--- src/rtl/cpu_types_pkg.sv ---
// Shared CPU types: data word, RAM port status and the memory arbiter state.
package cpu_types_pkg;

    typedef logic [31:0] word_t;

    typedef enum logic [1:0] {
        FREE   = 2'd0,
        BUSY   = 2'd1,
        ACCESS = 2'd2,
        ERROR  = 2'd3
    } ramstate_t;

    typedef enum logic [1:0] {
        IDLE   = 2'd0,
        DGRANT = 2'd1,
        IGRANT = 2'd2
    } arb_state_t;

    // Data grants in a row (with the instruction side waiting) before fetch wins.
    localparam logic [1:0] STARVE_MAX = 2'd3;

endpackage

--- src/rtl/mem_arbiter.sv ---
// Two-requester arbiter sharing one RAM port between instruction fetch and data.
// Data normally wins; after three data completions in a row while fetch is
// waiting, fetch gets the next grant. Every grant is followed by an IDLE bubble.
module mem_arbiter
    import cpu_types_pkg::*;
(
    input  logic      CLK,
    input  logic      RST,
    input  logic      iREN,
    input  word_t     iaddr,
    input  logic      dREN,
    input  logic      dWEN,
    input  word_t     daddr,
    input  word_t     dstore,
    input  ramstate_t ramstate,
    input  word_t     ramload,
    output logic      iwait,
    output logic      dwait,
    output word_t     iload,
    output word_t     dload,
    output logic      ramREN,
    output logic      ramWEN,
    output word_t     ramaddr,
    output word_t     ramstore,
    output logic      merr
);

    arb_state_t state_q, state_d;
    logic [1:0] starve_q, starve_d;
    logic       merr_q, merr_d;

    logic d_req;
    logic starve_active;

    assign d_req         = dREN | dWEN;
    assign starve_active = (starve_q == STARVE_MAX);
    assign merr          = merr_q;

    // Next-state, starvation counter and sticky error flag.
    always_comb begin
        state_d  = state_q;
        starve_d = starve_q;
        merr_d   = merr_q;
        case (state_q)
            IDLE: begin
                if (d_req && !(starve_active && iREN)) begin
                    state_d = DGRANT;
                end else if (iREN) begin
                    state_d = IGRANT;
                end
            end
            DGRANT: begin
                if (!d_req) begin
                    state_d = IDLE;
                end else if (ramstate == ACCESS) begin
                    state_d = IDLE;
                    if (iREN && !starve_active) begin
                        starve_d = starve_q + 2'd1;
                    end
                end else if (ramstate == ERROR) begin
                    state_d = IDLE;
                    merr_d  = 1'b1;
                end
            end
            IGRANT: begin
                if (!iREN) begin
                    state_d = IDLE;
                end else if (ramstate == ACCESS) begin
                    state_d  = IDLE;
                    starve_d = '0;
                end else if (ramstate == ERROR) begin
                    state_d = IDLE;
                    merr_d  = 1'b1;
                end
            end
            default: state_d = IDLE;
        endcase
        if (!iREN) begin
            starve_d = '0;
        end
    end

    // State registers with synchronous reset that wins over any transaction.
    always_ff @(posedge CLK) begin
        if (RST) begin
            state_q  <= IDLE;
            starve_q <= '0;
            merr_q   <= 1'b0;
        end else begin
            state_q  <= state_d;
            starve_q <= starve_d;
            merr_q   <= merr_d;
        end
    end

    // RAM port and requester outputs; reset forces the IDLE values immediately.
    always_comb begin
        ramREN   = 1'b0;
        ramWEN   = 1'b0;
        ramaddr  = '0;
        ramstore = '0;
        iwait    = 1'b1;
        dwait    = 1'b1;
        iload    = '0;
        dload    = '0;
        if (!RST) begin
            case (state_q)
                DGRANT: begin
                    ramREN   = dREN;
                    ramWEN   = dWEN;
                    ramaddr  = daddr;
                    ramstore = dstore;
                    if (d_req && ramstate == ACCESS) begin
                        dwait = 1'b0;
                        dload = ramload;
                    end
                end
                IGRANT: begin
                    ramREN  = iREN;
                    ramaddr = iaddr;
                    if (iREN && ramstate == ACCESS) begin
                        iwait = 1'b0;
                        iload = ramload;
                    end
                end
                default: begin
                end
            endcase
        end
    end

endmodule

--- config.mk ---
export PLATFORM = ihp-sg13g2
export DESIGN_NAME = mem_arbiter
export DESIGN_NICKNAME = d
export VERILOG_FILES = /design/src/rtl/cpu_types_pkg.sv /design/src/rtl/mem_arbiter.sv
export SDC_FILE = /design/constraint.sdc
export NUM_CORES = 1
export LEC_CHECK = 0
export ABC_AREA = 1
export BUFFER_PORTS_ARGS = -buffer_cell sg13g2_buf_4
export CAP_MARGIN = 25
export CORE_MARGIN = 22
export CORE_UTILIZATION = 34
export DETAILED_ROUTE_END_ITERATION = 16
export GPL_TIMING_DRIVEN = 0
export HOLD_SLACK_MARGIN = 0.1
export PLACE_DENSITY = 0.89
export SYNTH_ARGS = -nofsm -noshare
export SYNTH_HDL_FRONTEND = slang
export SYNTH_SLANG_ARGS = --single-unit
--- constraint.sdc ---
create_clock -name CLK -period 1.6 [get_ports CLK]
set_input_delay 0 -clock CLK [delete_from_list [all_inputs] [get_ports CLK]]
set_output_delay 0 -clock CLK [all_outputs]
set_load 0.1 [all_outputs]
Yosys cells after proc, flatten, opt, wreduce, memory -nomap -nowiden:

Index checks and enable logic that the tools add are counted.

* $add $sub $neg: 1
* equality and inequality tests: 11
* multiplexer cells: 37
* bitwise operators: 2
* reductions and logical operators: 12

Operator list (count)
* $mux 32: 9
* $pmux 32 s2: 1
* $mux 2: 10
* $mux 1: 13
* $ne 2x2->1 const B: 5
* $eq 2x2->1 const B: 4
* $pmux 2 s3: 1
* $logic_and 1x1->1: 5
* $reduce_and 5->1: 1
* $pmux 1 s2: 2
* $pmux 2 s2: 1
* $ne 3x3->1 const B: 1
* $reduce_and 3->1: 1
* $add 2x1->2 const B: 1
* $eq 2x1->1 const B: 1
* $logic_not 1->1: 2
* $logic_not 2->1: 1
* $reduce_bool 2->1: 1
* $reduce_or 2->1: 1
* $not 1->1: 1
* $or 1x1->1: 1

* register bits after elaboration: 5
* input bits: 135
* output and inout bits: 133
* word-level logic and storage cells: 66

Logic depth before layout (Yosys ltp):

Gate-level depths: netlist of the first run.

* depth in word-level cells: 7
* depth in mapped cells: 8
* depth with buffers taken out: 8

Least setup slack after synthesis of the first run:

Ideal clock, no wire load.

* path kind: register to output
* from: reg state_q[1]
* to: out dload[22]
* data arrival time: 1.344 ns
* required time: 1.600 ns
* slack: 0.256 ns
* stages on the path, launching flop included: 8
* path buffers: 2
* cells stage by stage: dfrbpq_1 > inv_1 > nand2_1 > nor2_1 > nand2b_1 > buf_2 > buf_4 > nor2_1

* longest elaborated chain between the ends: 3

RTL lines
* start, declared: RTL line mem_arbiter.sv:28 `arb_state_t state_q, state_d;`
* start signal, assigned: RTL line mem_arbiter.sv:90 `state_q <= state_d;`
* $eq 2x1->1: RTL line mem_arbiter.sv:107 `case (state_q)`
* $mux 32: RTL line mem_arbiter.sv:107
* $mux 32: RTL line mem_arbiter.sv:106 `if (!RST) begin`
* end, declared: RTL line mem_arbiter.sv:20 `output word_t dload,`

Every way passes these cells.

Worst setup path in the final report of the first run:

* from: in RST
* to: out dload[27]

* longest elaborated chain between the ends: 1

RTL lines
* start, declared: RTL line mem_arbiter.sv:8 `input logic RST,`
* $mux 32: RTL line mem_arbiter.sv:106

Every way passes these cells.

==> flow_summary.ini, run 1 <==
[synth]
yosysWarnings = 1
synth_flop_cell = dfrbpq_1
synth_area_um2 = 2537
syn_area_per_cell_um2 = 9.190
synthTopCellsByCount = nor2_1 (75), inv_1 (43), nor2b_1 (34), nor2_2 (33), a22oi_1 (32)
synth_area_leaders = nor2_1 (21%), nor2_2 (14%), a22oi_1 (14%)
synth.most_common_cell = nor2_1
syn_inst = 276
synth_seq_area_share_pct = 9.661
ys_ff_latch = 5
synth_top_area_share_pct = 21.47
yosysUniqueCellTypes = 18
synth_area_leader_cell = nor2_1

[power_and_ir_drop]
p_switching_uw = 568.3
seqPwrFrac_pct = 16.1
clockPowerShare_pct = 9.8
irDropWorstVdd_v = 0.002867
power_leakage_nw = 141.9
internal_power_uw = 555.3
powerDensity_nw_per_um2 = 165.9
power_frac_comb_pct = 74.1
p_sw_share_pct = 50.57

[detailed_routing]
drt_iter0_drc = 351
dr.max_layer_used = Metal5
detail_route.wirelength_um = 22150
wire_per_inst_um = 38.72
wl_metal2_um = 9843
via_per_inst = 6.131
wl_metal3_um = 9680
route.vias.total = 3507
ant_nets = 0
drt_pass1_iterations = 4
dr_wl_metal4_um = 2610
drc = 0

[timing]
maxSlewViolCount = 0
layout_setup_ws_ns = -0.08256
drv_fanout = 0
tightestPinTransition_ns = 0.2655
setup_violations = 44
min_period_ns = 1.683
finalCritPeriodShare_pct = 105.2
hold_viol = 0
finClkSkew_ns = 0.001820
timing.fmax_mhz = 594.3
maxSlewHeadroom_pct = 89.41

[global_route]
overflow = 0
grt_antenna_before_repair = 0
grt_first_pass_wirelength_um = 26350
grt_pass1_vias = 2928
grt_usage_pct = 14.65
grt_max_degree = 9

[place]
place.gp.congestion = 0.7094
dp_hpwl_um = 16940
io_buffers = 266
placed_cells = 565

[clock_tree]
clock_latency_ns = 0.16
cts_tree = done
cts_buffer_depth = 2
h-tree-depth = 1
clock-root-buffer = buf_4
path_clk_slew_ns = 0.03
cts_sinks = 5
cts_buffers = 3

[critical_path]
arrival_ns = 1.68
cp_slowest_cell = dlygate4sd3_1
crit_type = in2out
crit_fanout = 8
max_stage_delay_ns = 0.38
worstPathRequired_ns = 1.60
worstSetupStartpointType = input pin
crit_chain = dlygate4sd3_1, buf_2, buf_1, inv_2, nand2_1, nand2b_1, buf_2, buf_4, buf_1, nor2_1, buf_4
cp_top_family = buffers and inverters
crit_path_end_kind = output pin
cp_num_buf_inv = 8

[die]
die_area_um2 = 17000
n_tap_cell = 0
start_util_pct = 35.50
fp-row-count = 22
die_w_um = 130.4
fp.coreArea_um2 = 7145
io-pin-count = 268
die_h_um = 130.4

[finish]
synthToLayoutAreaGrowth_pct = 167.0
drive_gt1_share_pct = 55.77
seqCellArea_um2 = 244.9
multiInputGateArea_um2 = 1834
finalNetCount = 708
fin_util_pct = 94.79
fill_cells = 128
antenna_cells = 0
stdcell_count = 572

[job]
maxCapViolCount = 0

[worst_hold_path]
hold_class = in2reg

[run_status]
violations = setup timing
outcome = finished, violations left
## cell families (layout without fill, tap and decap cells)
logic type / after synthesis / after routing / share of synthesized area [%]
buffers and inverters: 65 / 357 / 18.32
and+or+nand+nor: 166 / 166 / 55.53
AOI/OAI and AO/OA: 39 / 39 / 16.20
DFF: 5 / 5 / 9.661
other: 1 / 5 / 0.2863
## through the flow
stage,setup WS (ns),hold slack [ns],setup TNS [ns],instance area [um^2],power (mW)
floorplan,0.2561,0.1112,0,2566,0.6220
global route,-0.1279,0.2339,-4.482,6773,1.153
finish,-0.08256,0.2130,-1.914,6773,1.124
detailed placement,0.3416,0.1417,0,6565,0.9678
global placement,0.5733,0.1961,0,6427,0.9321
CTS,0.03864,0.1609,0,6662,1.080
## layout make-up
cell class,instances,share of cell area [%]
Clock buffer,3,0.6429
Clock inverter,1,0.08036
Sequential cell,5,3.616
Multi-Input combinational cell,205,27.08
Timing Repair Buffer,288,61.16
Buffer,21,3.295
Tie cell,5,0.5358
Inverter,44,3.590
## placed cells by master, fill, tap and decap left out, drive strengths merged
master | netlist | layout
o21ai | 3 | 3
a22oi | 32 | 32
a21oi | 4 | 4
dfrbpq | 5 | 5
nand3 | 2 | 2
nand2b | 4 | 4
nand2 | 15 | 15
nor2 | 108 | 108
nor2b | 34 | 34
nand4 | 3 | 3
inv | 44 | 45
buf | 21 | 309
tiehi | 1 | 5
dlygate4sd3 | 0 | 3
## what timing repair did
action,in CTS,in global routing
hold endpoints to repair,3,0
hold buffers,3,0
resized for setup,0,17
endpoints found under the setup margin,0,47
setup buffers,0,0
## metal layers
| layer | up-vias | global-route usage [%] |
|---|---|---|
| Metal1 | 1447 | - |
| Metal2 | 1708 | 36.52 |
| Metal4 | 6 | 1.246 |
| Metal3 | 346 | 22.70 |
| Metal5 | - | 0 |
## worst min-delay path, cell delays in order
cell and delay [ns]:
buf_4 0.07, nor2_2 0.06, nand4_1 0.07, nand2b_1 0.07, inv_1 0.04, nor2_1 0.03
## power groups by stage
stage	registers (mW)	clock network (mW)	logic [mW]
6_report	0.180	0.110	0.833
5_1_grt	0.181	0.117	0.855
4_1_cts	0.179	0.106	0.795
3_5_place_dp	0.181	0	0.787
3_3_place_gp	0.180	0	0.752
2_1_floorplan	0.184	0	0.438
## path summary, 6_finish.rpt
kind	startpoint	end	slack [ns]	depth (start not counted)
hold reg to reg	merr	merr	0.34	2
hold / removal	ramstate[0]	starve_q[0]	0.21	6
setup reg to reg	state_q[1]	merr	0.14	7
setup / recovery	RST	dload[27]	-0.08	11
## registers in the layout, summed over array words and instances, names as in the netlist
register,flops
merr,1
state_q,2
starve_q,2
(Power assumes the default switching activity.)
==> run 2: changes to the inputs <==
--- a/config.mk
+++ b/config.mk
@@ -14,6 +14,7 @@
 export GPL_TIMING_DRIVEN = 0
 export HOLD_SLACK_MARGIN = 0.1
 export PLACE_DENSITY = 0.89
+export RECOVER_POWER = 50
 export SYNTH_ARGS = -nofsm -noshare
 export SYNTH_HDL_FRONTEND = slang
 export SYNTH_SLANG_ARGS = --single-unit
==> constraint.sdc (replaced) <==
create_clock -name CLK -period 1.6 [get_ports CLK]
set_input_delay 0 -clock CLK [delete_from_list [all_inputs] [get_ports CLK]]
set_output_delay 0 -clock CLK [all_outputs]
set_load 0.005 [all_outputs]
==> run 2 against run 1 <==
  * Cell area is 1.7% lower
  * Maximum frequency increased by 13%
  * Setup slack better by 0.20 ns
  * Largest power group unchanged
  * Combinational power shrank 42%
  * Sequential power about the same
  * Core utilization is 1.7 points lower
  * First-iteration DRC count up 6.3%
  * Highest routed layer unchanged
  * The flow now finishes without violations
  * Critical path depth decreased by 1
  * Register-to-register slack improved by 0.08 ns
  * Largest cell class unchanged
  * Clock-buffer cell count did not move
  * Power is 31% lower
  * Critical path type is now reg2out
  * Via count fell by 8.7%
==> flow_summary.ini, run 2 (synthesized netlist as in run 1, its figures left out) <==
[critical_path]
crit_path_end_kind = output pin
worstSetupStartpointType = register
crit_type = reg2out
worst-r2r-setup-slack_ns = 0.22
r2r_start = state_q[1]
reg2reg_depth = 7
crit_fanout = 8
worstPathRequired_ns = 1.60
timing.rr.end = merr
arrival_ns = 1.49

[timing]
finalCritPeriodShare_pct = 92.85
layout_setup_ws_ns = 0.1145
tightestPinTransition_ns = 0.2545
rsz0062_at_grt = false
hold_viol = 0
maxSlewHeadroom_pct = 89.85
timing.fmax_mhz = 673.2
hold_ws_ns = 0.1982
finClkSkew_ns = 0.0007101
fin_setup_tns_ns = 0
drv_fanout = 0
min_period_ns = 1.486
maxSlewViolCount = 0
setup_violations = 0

[finish]
antenna_cells = 0
final_common_cell = buf_4
drive_gt1_share_pct = 44.58
finalNetCount = 708
mostFrequentLayoutCells = buf_4 (214), nor2_1 (75), dlygate4sd2_1 (56)
synthToLayoutAreaGrowth_pct = 162.4

[worst_hold_path]
worstHoldStart = iREN
hold_depth = 5
hold_end = starve_q[0]
hold_class = in2reg

[place]
place.gp.congestion = 0.7094
dp_hpwl_um = 16940
io_buffers = 266
place_ws_ns = 0.4213

[detailed_routing]
ant_nets = 0
drt_pass1_iterations = 8
drc = 0
wire_per_inst_um = 33.59
detail_route.wirelength_um = 19210
drt_iter0_drc = 373
via_per_inst = 5.596
route.vias.total = 3201

[die]
fp.coreArea_um2 = 7145
die_h_um = 130.4
die_area_um2 = 17000
n_tap_cell = 0
io-pin-count = 268
die_w_um = 130.4
fp-row-count = 22
start_util_pct = 35.50

[global_route]
grt_max_degree = 9
grt_antenna_before_repair = 0
grt_usage_pct = 14.65
metal2_usage_pct = 36.52
grt_first_pass_wirelength_um = 26350
overflow = 0
grtUsagemetal4_pct = 1.246
grt_pass1_vias = 2928
grt.busiest_layer = Metal2
use_metal3_pct = 22.70

[clock_tree]
cts_buffers = 3
cts_sinks = 5
h-tree-depth = 1
path_clk_slew_ns = 0.03
clock_latency_ns = 0.16
cts_buffer_depth = 2
clock-root-buffer = buf_4
cts_tree = done

[power_and_ir_drop]
power_leakage_nw = 127.4
internal_power_uw = 536.0
p_switching_uw = 236.6
finalPower_uw = 772.7
clockPowerShare_pct = 13.8
irDropWorstVdd_v = 0.003103
seqPwrFrac_pct = 23.3
p_sw_share_pct = 30.62
power_frac_comb_pct = 63.0
powerDensity_nw_per_um2 = 116.1

[run_status]
outcome = completed

[job]
maxCapViolCount = 0
-- run 2: area by class of cell --
cell class / instances / area [um^2]
Timing Repair Buffer: 288 / 4042
Multi-Input combinational cell: 205 / 1820
Fill cell: 178 / 489.9
Sequential cell: 5 / 244.9
Inverter: 44 / 241.3
Buffer: 21 / 221.4
Clock buffer: 3 / 43.55
Tie cell: 5 / 36.29
Clock inverter: 1 / 5.443
-- run 2: routing by layer --
metal / up-vias / wire, um
Metal1: 1438 / -
Metal2: 1517 / 8906
Metal3: 240 / 8867
Metal4: 6 / 1412
Metal5: - / 24
-- run 2: stage by stage --
step | instances | utilization (%) | cell area [um^2]
finish | 572 | 93.14 | 6655
global route | 572 | 93.14 | 6655
CTS | 572 | 93.25 | 6662
detailed placement | 565 | 91.87 | 6565
global placement | 546 | 89.94 | 6427
floorplan | 280 | - | 2566
-- run 2: worst max path at each step --
stage | start | endpoint | slack, ns | cells past startpoint
finish | state_q[1] | iload[10] | 0.11 | 10
global route | state_q[1] | iload[22] | 0.04 | 10
CTS | RST | dload[11] | 0.12 | 11
detailed placement | state_q[1] | iload[20] | 0.42 | 10
global placement | state_q[1] | dload[10] | 0.65 | 8
floorplan | state_q[0] | starve_q[1] | 0.81 | 8
-- run 2: critical path, stage by stage, from the launching register on --
cell and delay (ns):
dfrbpq_1 0.21, inv_1 0.08, nor2_2 0.13, inv_1 0.14, nor2_2 0.11, nand2b_1 0.08
buf_4 0.11, buf_8 0.09, buf_1 0.19, nor2_2 0.09, buf_4 0.11
-- run 2: power groups by stage --
stage	combinational, mW	clock, mW	sequential (mW)
6_report	0.487	0.106	0.180
5_1_grt	0.512	0.114	0.180
4_1_cts	0.488	0.106	0.179
3_5_place_dp	0.481	0	0.181
3_3_place_gp	0.445	0	0.180
2_1_floorplan	0.141	0	0.180
-- run 2: repair_timing --
| action | CTS | global route |
|---|---|---|
| endpoints found under the hold margin | 3 | 0 |
| hold buffers | 3 | 0 |
| gates resized for setup | 0 | 2 |
| endpoints found under the setup margin | 0 | 4 |
| setup buffers | 0 | 0 |
==> run 3: changes to the inputs <==
==> constraint.sdc (replaced) <==
create_clock -name CLK -period 1.6 [get_ports CLK]
set_input_delay 0.16 -clock CLK [delete_from_list [all_inputs] [get_ports CLK]]
set_output_delay 0.16 -clock CLK [all_outputs]
set_load 0.005 [all_outputs]
==> run 3 against run 2 <==
  * Via count fell by 5.6%
  * Setup slack got worse by 0.044 ns
  * Clock-buffer cell count did not move
  * Die area did not move
  * Cell area fell by 0.74%
  * Sequential share of layout area barely moved
  * Power fell by 1.1%
  * Clock power barely moved
  * Critical path type unchanged
==> flow_summary.ini, run 3 (synthesized netlist as in run 1, its figures left out) <==
[run_status]
outcome = completed

[clock_tree]
h-tree-depth = 1
holdBufCountCts = 0
cts_sinks = 5
cts_setup_buffers = 0
clock_latency_ns = 0.16
path_clk_slew_ns = 0.03
cts_buffers = 3
clock-root-buffer = buf_4
cts_buffer_depth = 2
cts_tree = done

[global_route]
grtUsagemetal4_pct = 0.2438
grt_max_degree = 9
grt_first_pass_wirelength_um = 25470
grt_usage_pct = 14.15
overflow = 0
grt_pass1_vias = 2803
use_metal3_pct = 22.29
grt.busiest_layer = Metal2
grt_antenna_before_repair = 0
metal2_usage_pct = 35.74

[critical_path]
max_stage_delay_ns = 0.21
cp_slowest_cell = dfrbpq_1
cp_top_family = buffers and inverters
cp_num_buf_inv = 6
worst-r2r-setup-slack_ns = 0.65
crit_type = reg2out
r2r_start = state_q[0]
crit_path_end_kind = output pin
worstPathRequired_ns = 1.44
timing.rr.end = starve_q[1]
worstSetupStartpointType = register
cp_common_cell = nor2_2
crit_chain = inv_1, nor2_2, inv_2, nor2_2, nand2b_1, buf_4, buf_8, buf_1, nor2_2, buf_4
reg2reg_depth = 8
arrival_ns = 1.37
crit_fanout = 8

[timing]
hold_viol = 0
maxSlewViolCount = 0
finalCritPeriodShare_pct = 95.61
maxSlewHeadroom_pct = 89.77
tightestPinTransition_ns = 0.2564
fin_setup_tns_ns = 0
finClkSkew_ns = 0.0004371
layout_setup_ws_ns = 0.07028
setup_violations = 0
drv_fanout = 0
timing.fmax_mhz = 653.7
min_period_ns = 1.530
rsz0062_at_grt = false
hold_ws_ns = 0.1374

[place]
io_buffers = 266
dp_hpwl_um = 16940
placed_cells = 565
place_ws_ns = 0.2074
dpl_cell_area_um2 = 6565
place.gp.congestion = 0.7094

[power_and_ir_drop]
finalPower_uw = 764.1
irDropWorstVdd_v = 0.003471
power_leakage_nw = 127.7
powerDensity_nw_per_um2 = 115.7

[detailed_routing]
wire_per_inst_um = 32.53
route.vias.total = 3023
via_per_inst = 5.313
detail_route.wirelength_um = 18510
drt_pass1_iterations = 4
ant_nets = 0
drc = 0
drt_iter0_drc = 316

[die]
die_w_um = 130.4
start_util_pct = 35.50
io-pin-count = 268
die_h_um = 130.4
fp.coreArea_um2 = 7145
n_tap_cell = 0
fp-row-count = 22
die_area_um2 = 17000

[job]
maxCapViolCount = 0

[finish]
final_common_cell = buf_4
stdcell_count = 569
postLayoutCellArea_um2 = 6606
finalNetCount = 705
drive_gt1_share_pct = 45.52
antenna_cells = 0
mostFrequentLayoutCells = buf_4 (218), nor2_1 (75), dlygate4sd2_1 (52)
synthToLayoutAreaGrowth_pct = 160.4
fin_util_pct = 92.46

[worst_hold_path]
hold_class = in2reg
worstHoldStart = RST
hold_depth = 2
hold_end = state_q[0]
run 3: cell types whose count changed in the layout (fill, tap and decap cells not counted), sizes merged:
cell         before  now
dlygate4sd3       3    0
buf             253  257
dlygate4sd2      56   52
run 3: layout make-up:
cell class	instances	area (um^2)
buffer	21	221.4
timing repair buffer	285	3993
clock buffer	3	43.55
multi-input combinational	205	1820
tie	5	36.29
inverter	44	241.3
clock inverter	1	5.443
fill	192	538.9
sequential	5	244.9
run 3: how the worst max path moves through the flow:
| stage | start | to | cells after the start |
|---|---|---|---|
| floorplan | state_q[1] | iload[0] | 8 |
| global placement | ramstate[1] | dload[10] | 9 |
| detailed placement | RST | dload[11] | 10 |
| CTS | state_q[1] | iload[22] | 10 |
| global route | state_q[1] | iload[2] | 10 |
| finish | state_q[1] | iload[10] | 10 |
run 3: per-layer routing:
| layer | wire length [um] | vias to the layer above |
|---|---|---|
| Metal1 | - | 1437 |
| Metal2 | 8813 | 1437 |
| Metal3 | 8654 | 149 |
| Metal4 | 1041 | 0 |
| Metal5 | 0 | - |
run 3: timing repair:
| item | CTS | global route |
|---|---|---|
| endpoints found under the setup margin | 0 | 1 |
| endpoints found under the hold margin | 0 | 0 |
| resized for setup | 0 | 1 |
run 3: power by group:
| part | switching (mW) | total [mW] | internal, mW |
|---|---|---|---|
| Combinational | 0.190 | 0.477 | 0.288 |
| Clock | 0.0374 | 0.108 | 0.0702 |
| Sequential | 0.00299 | 0.179 | 0.176 |
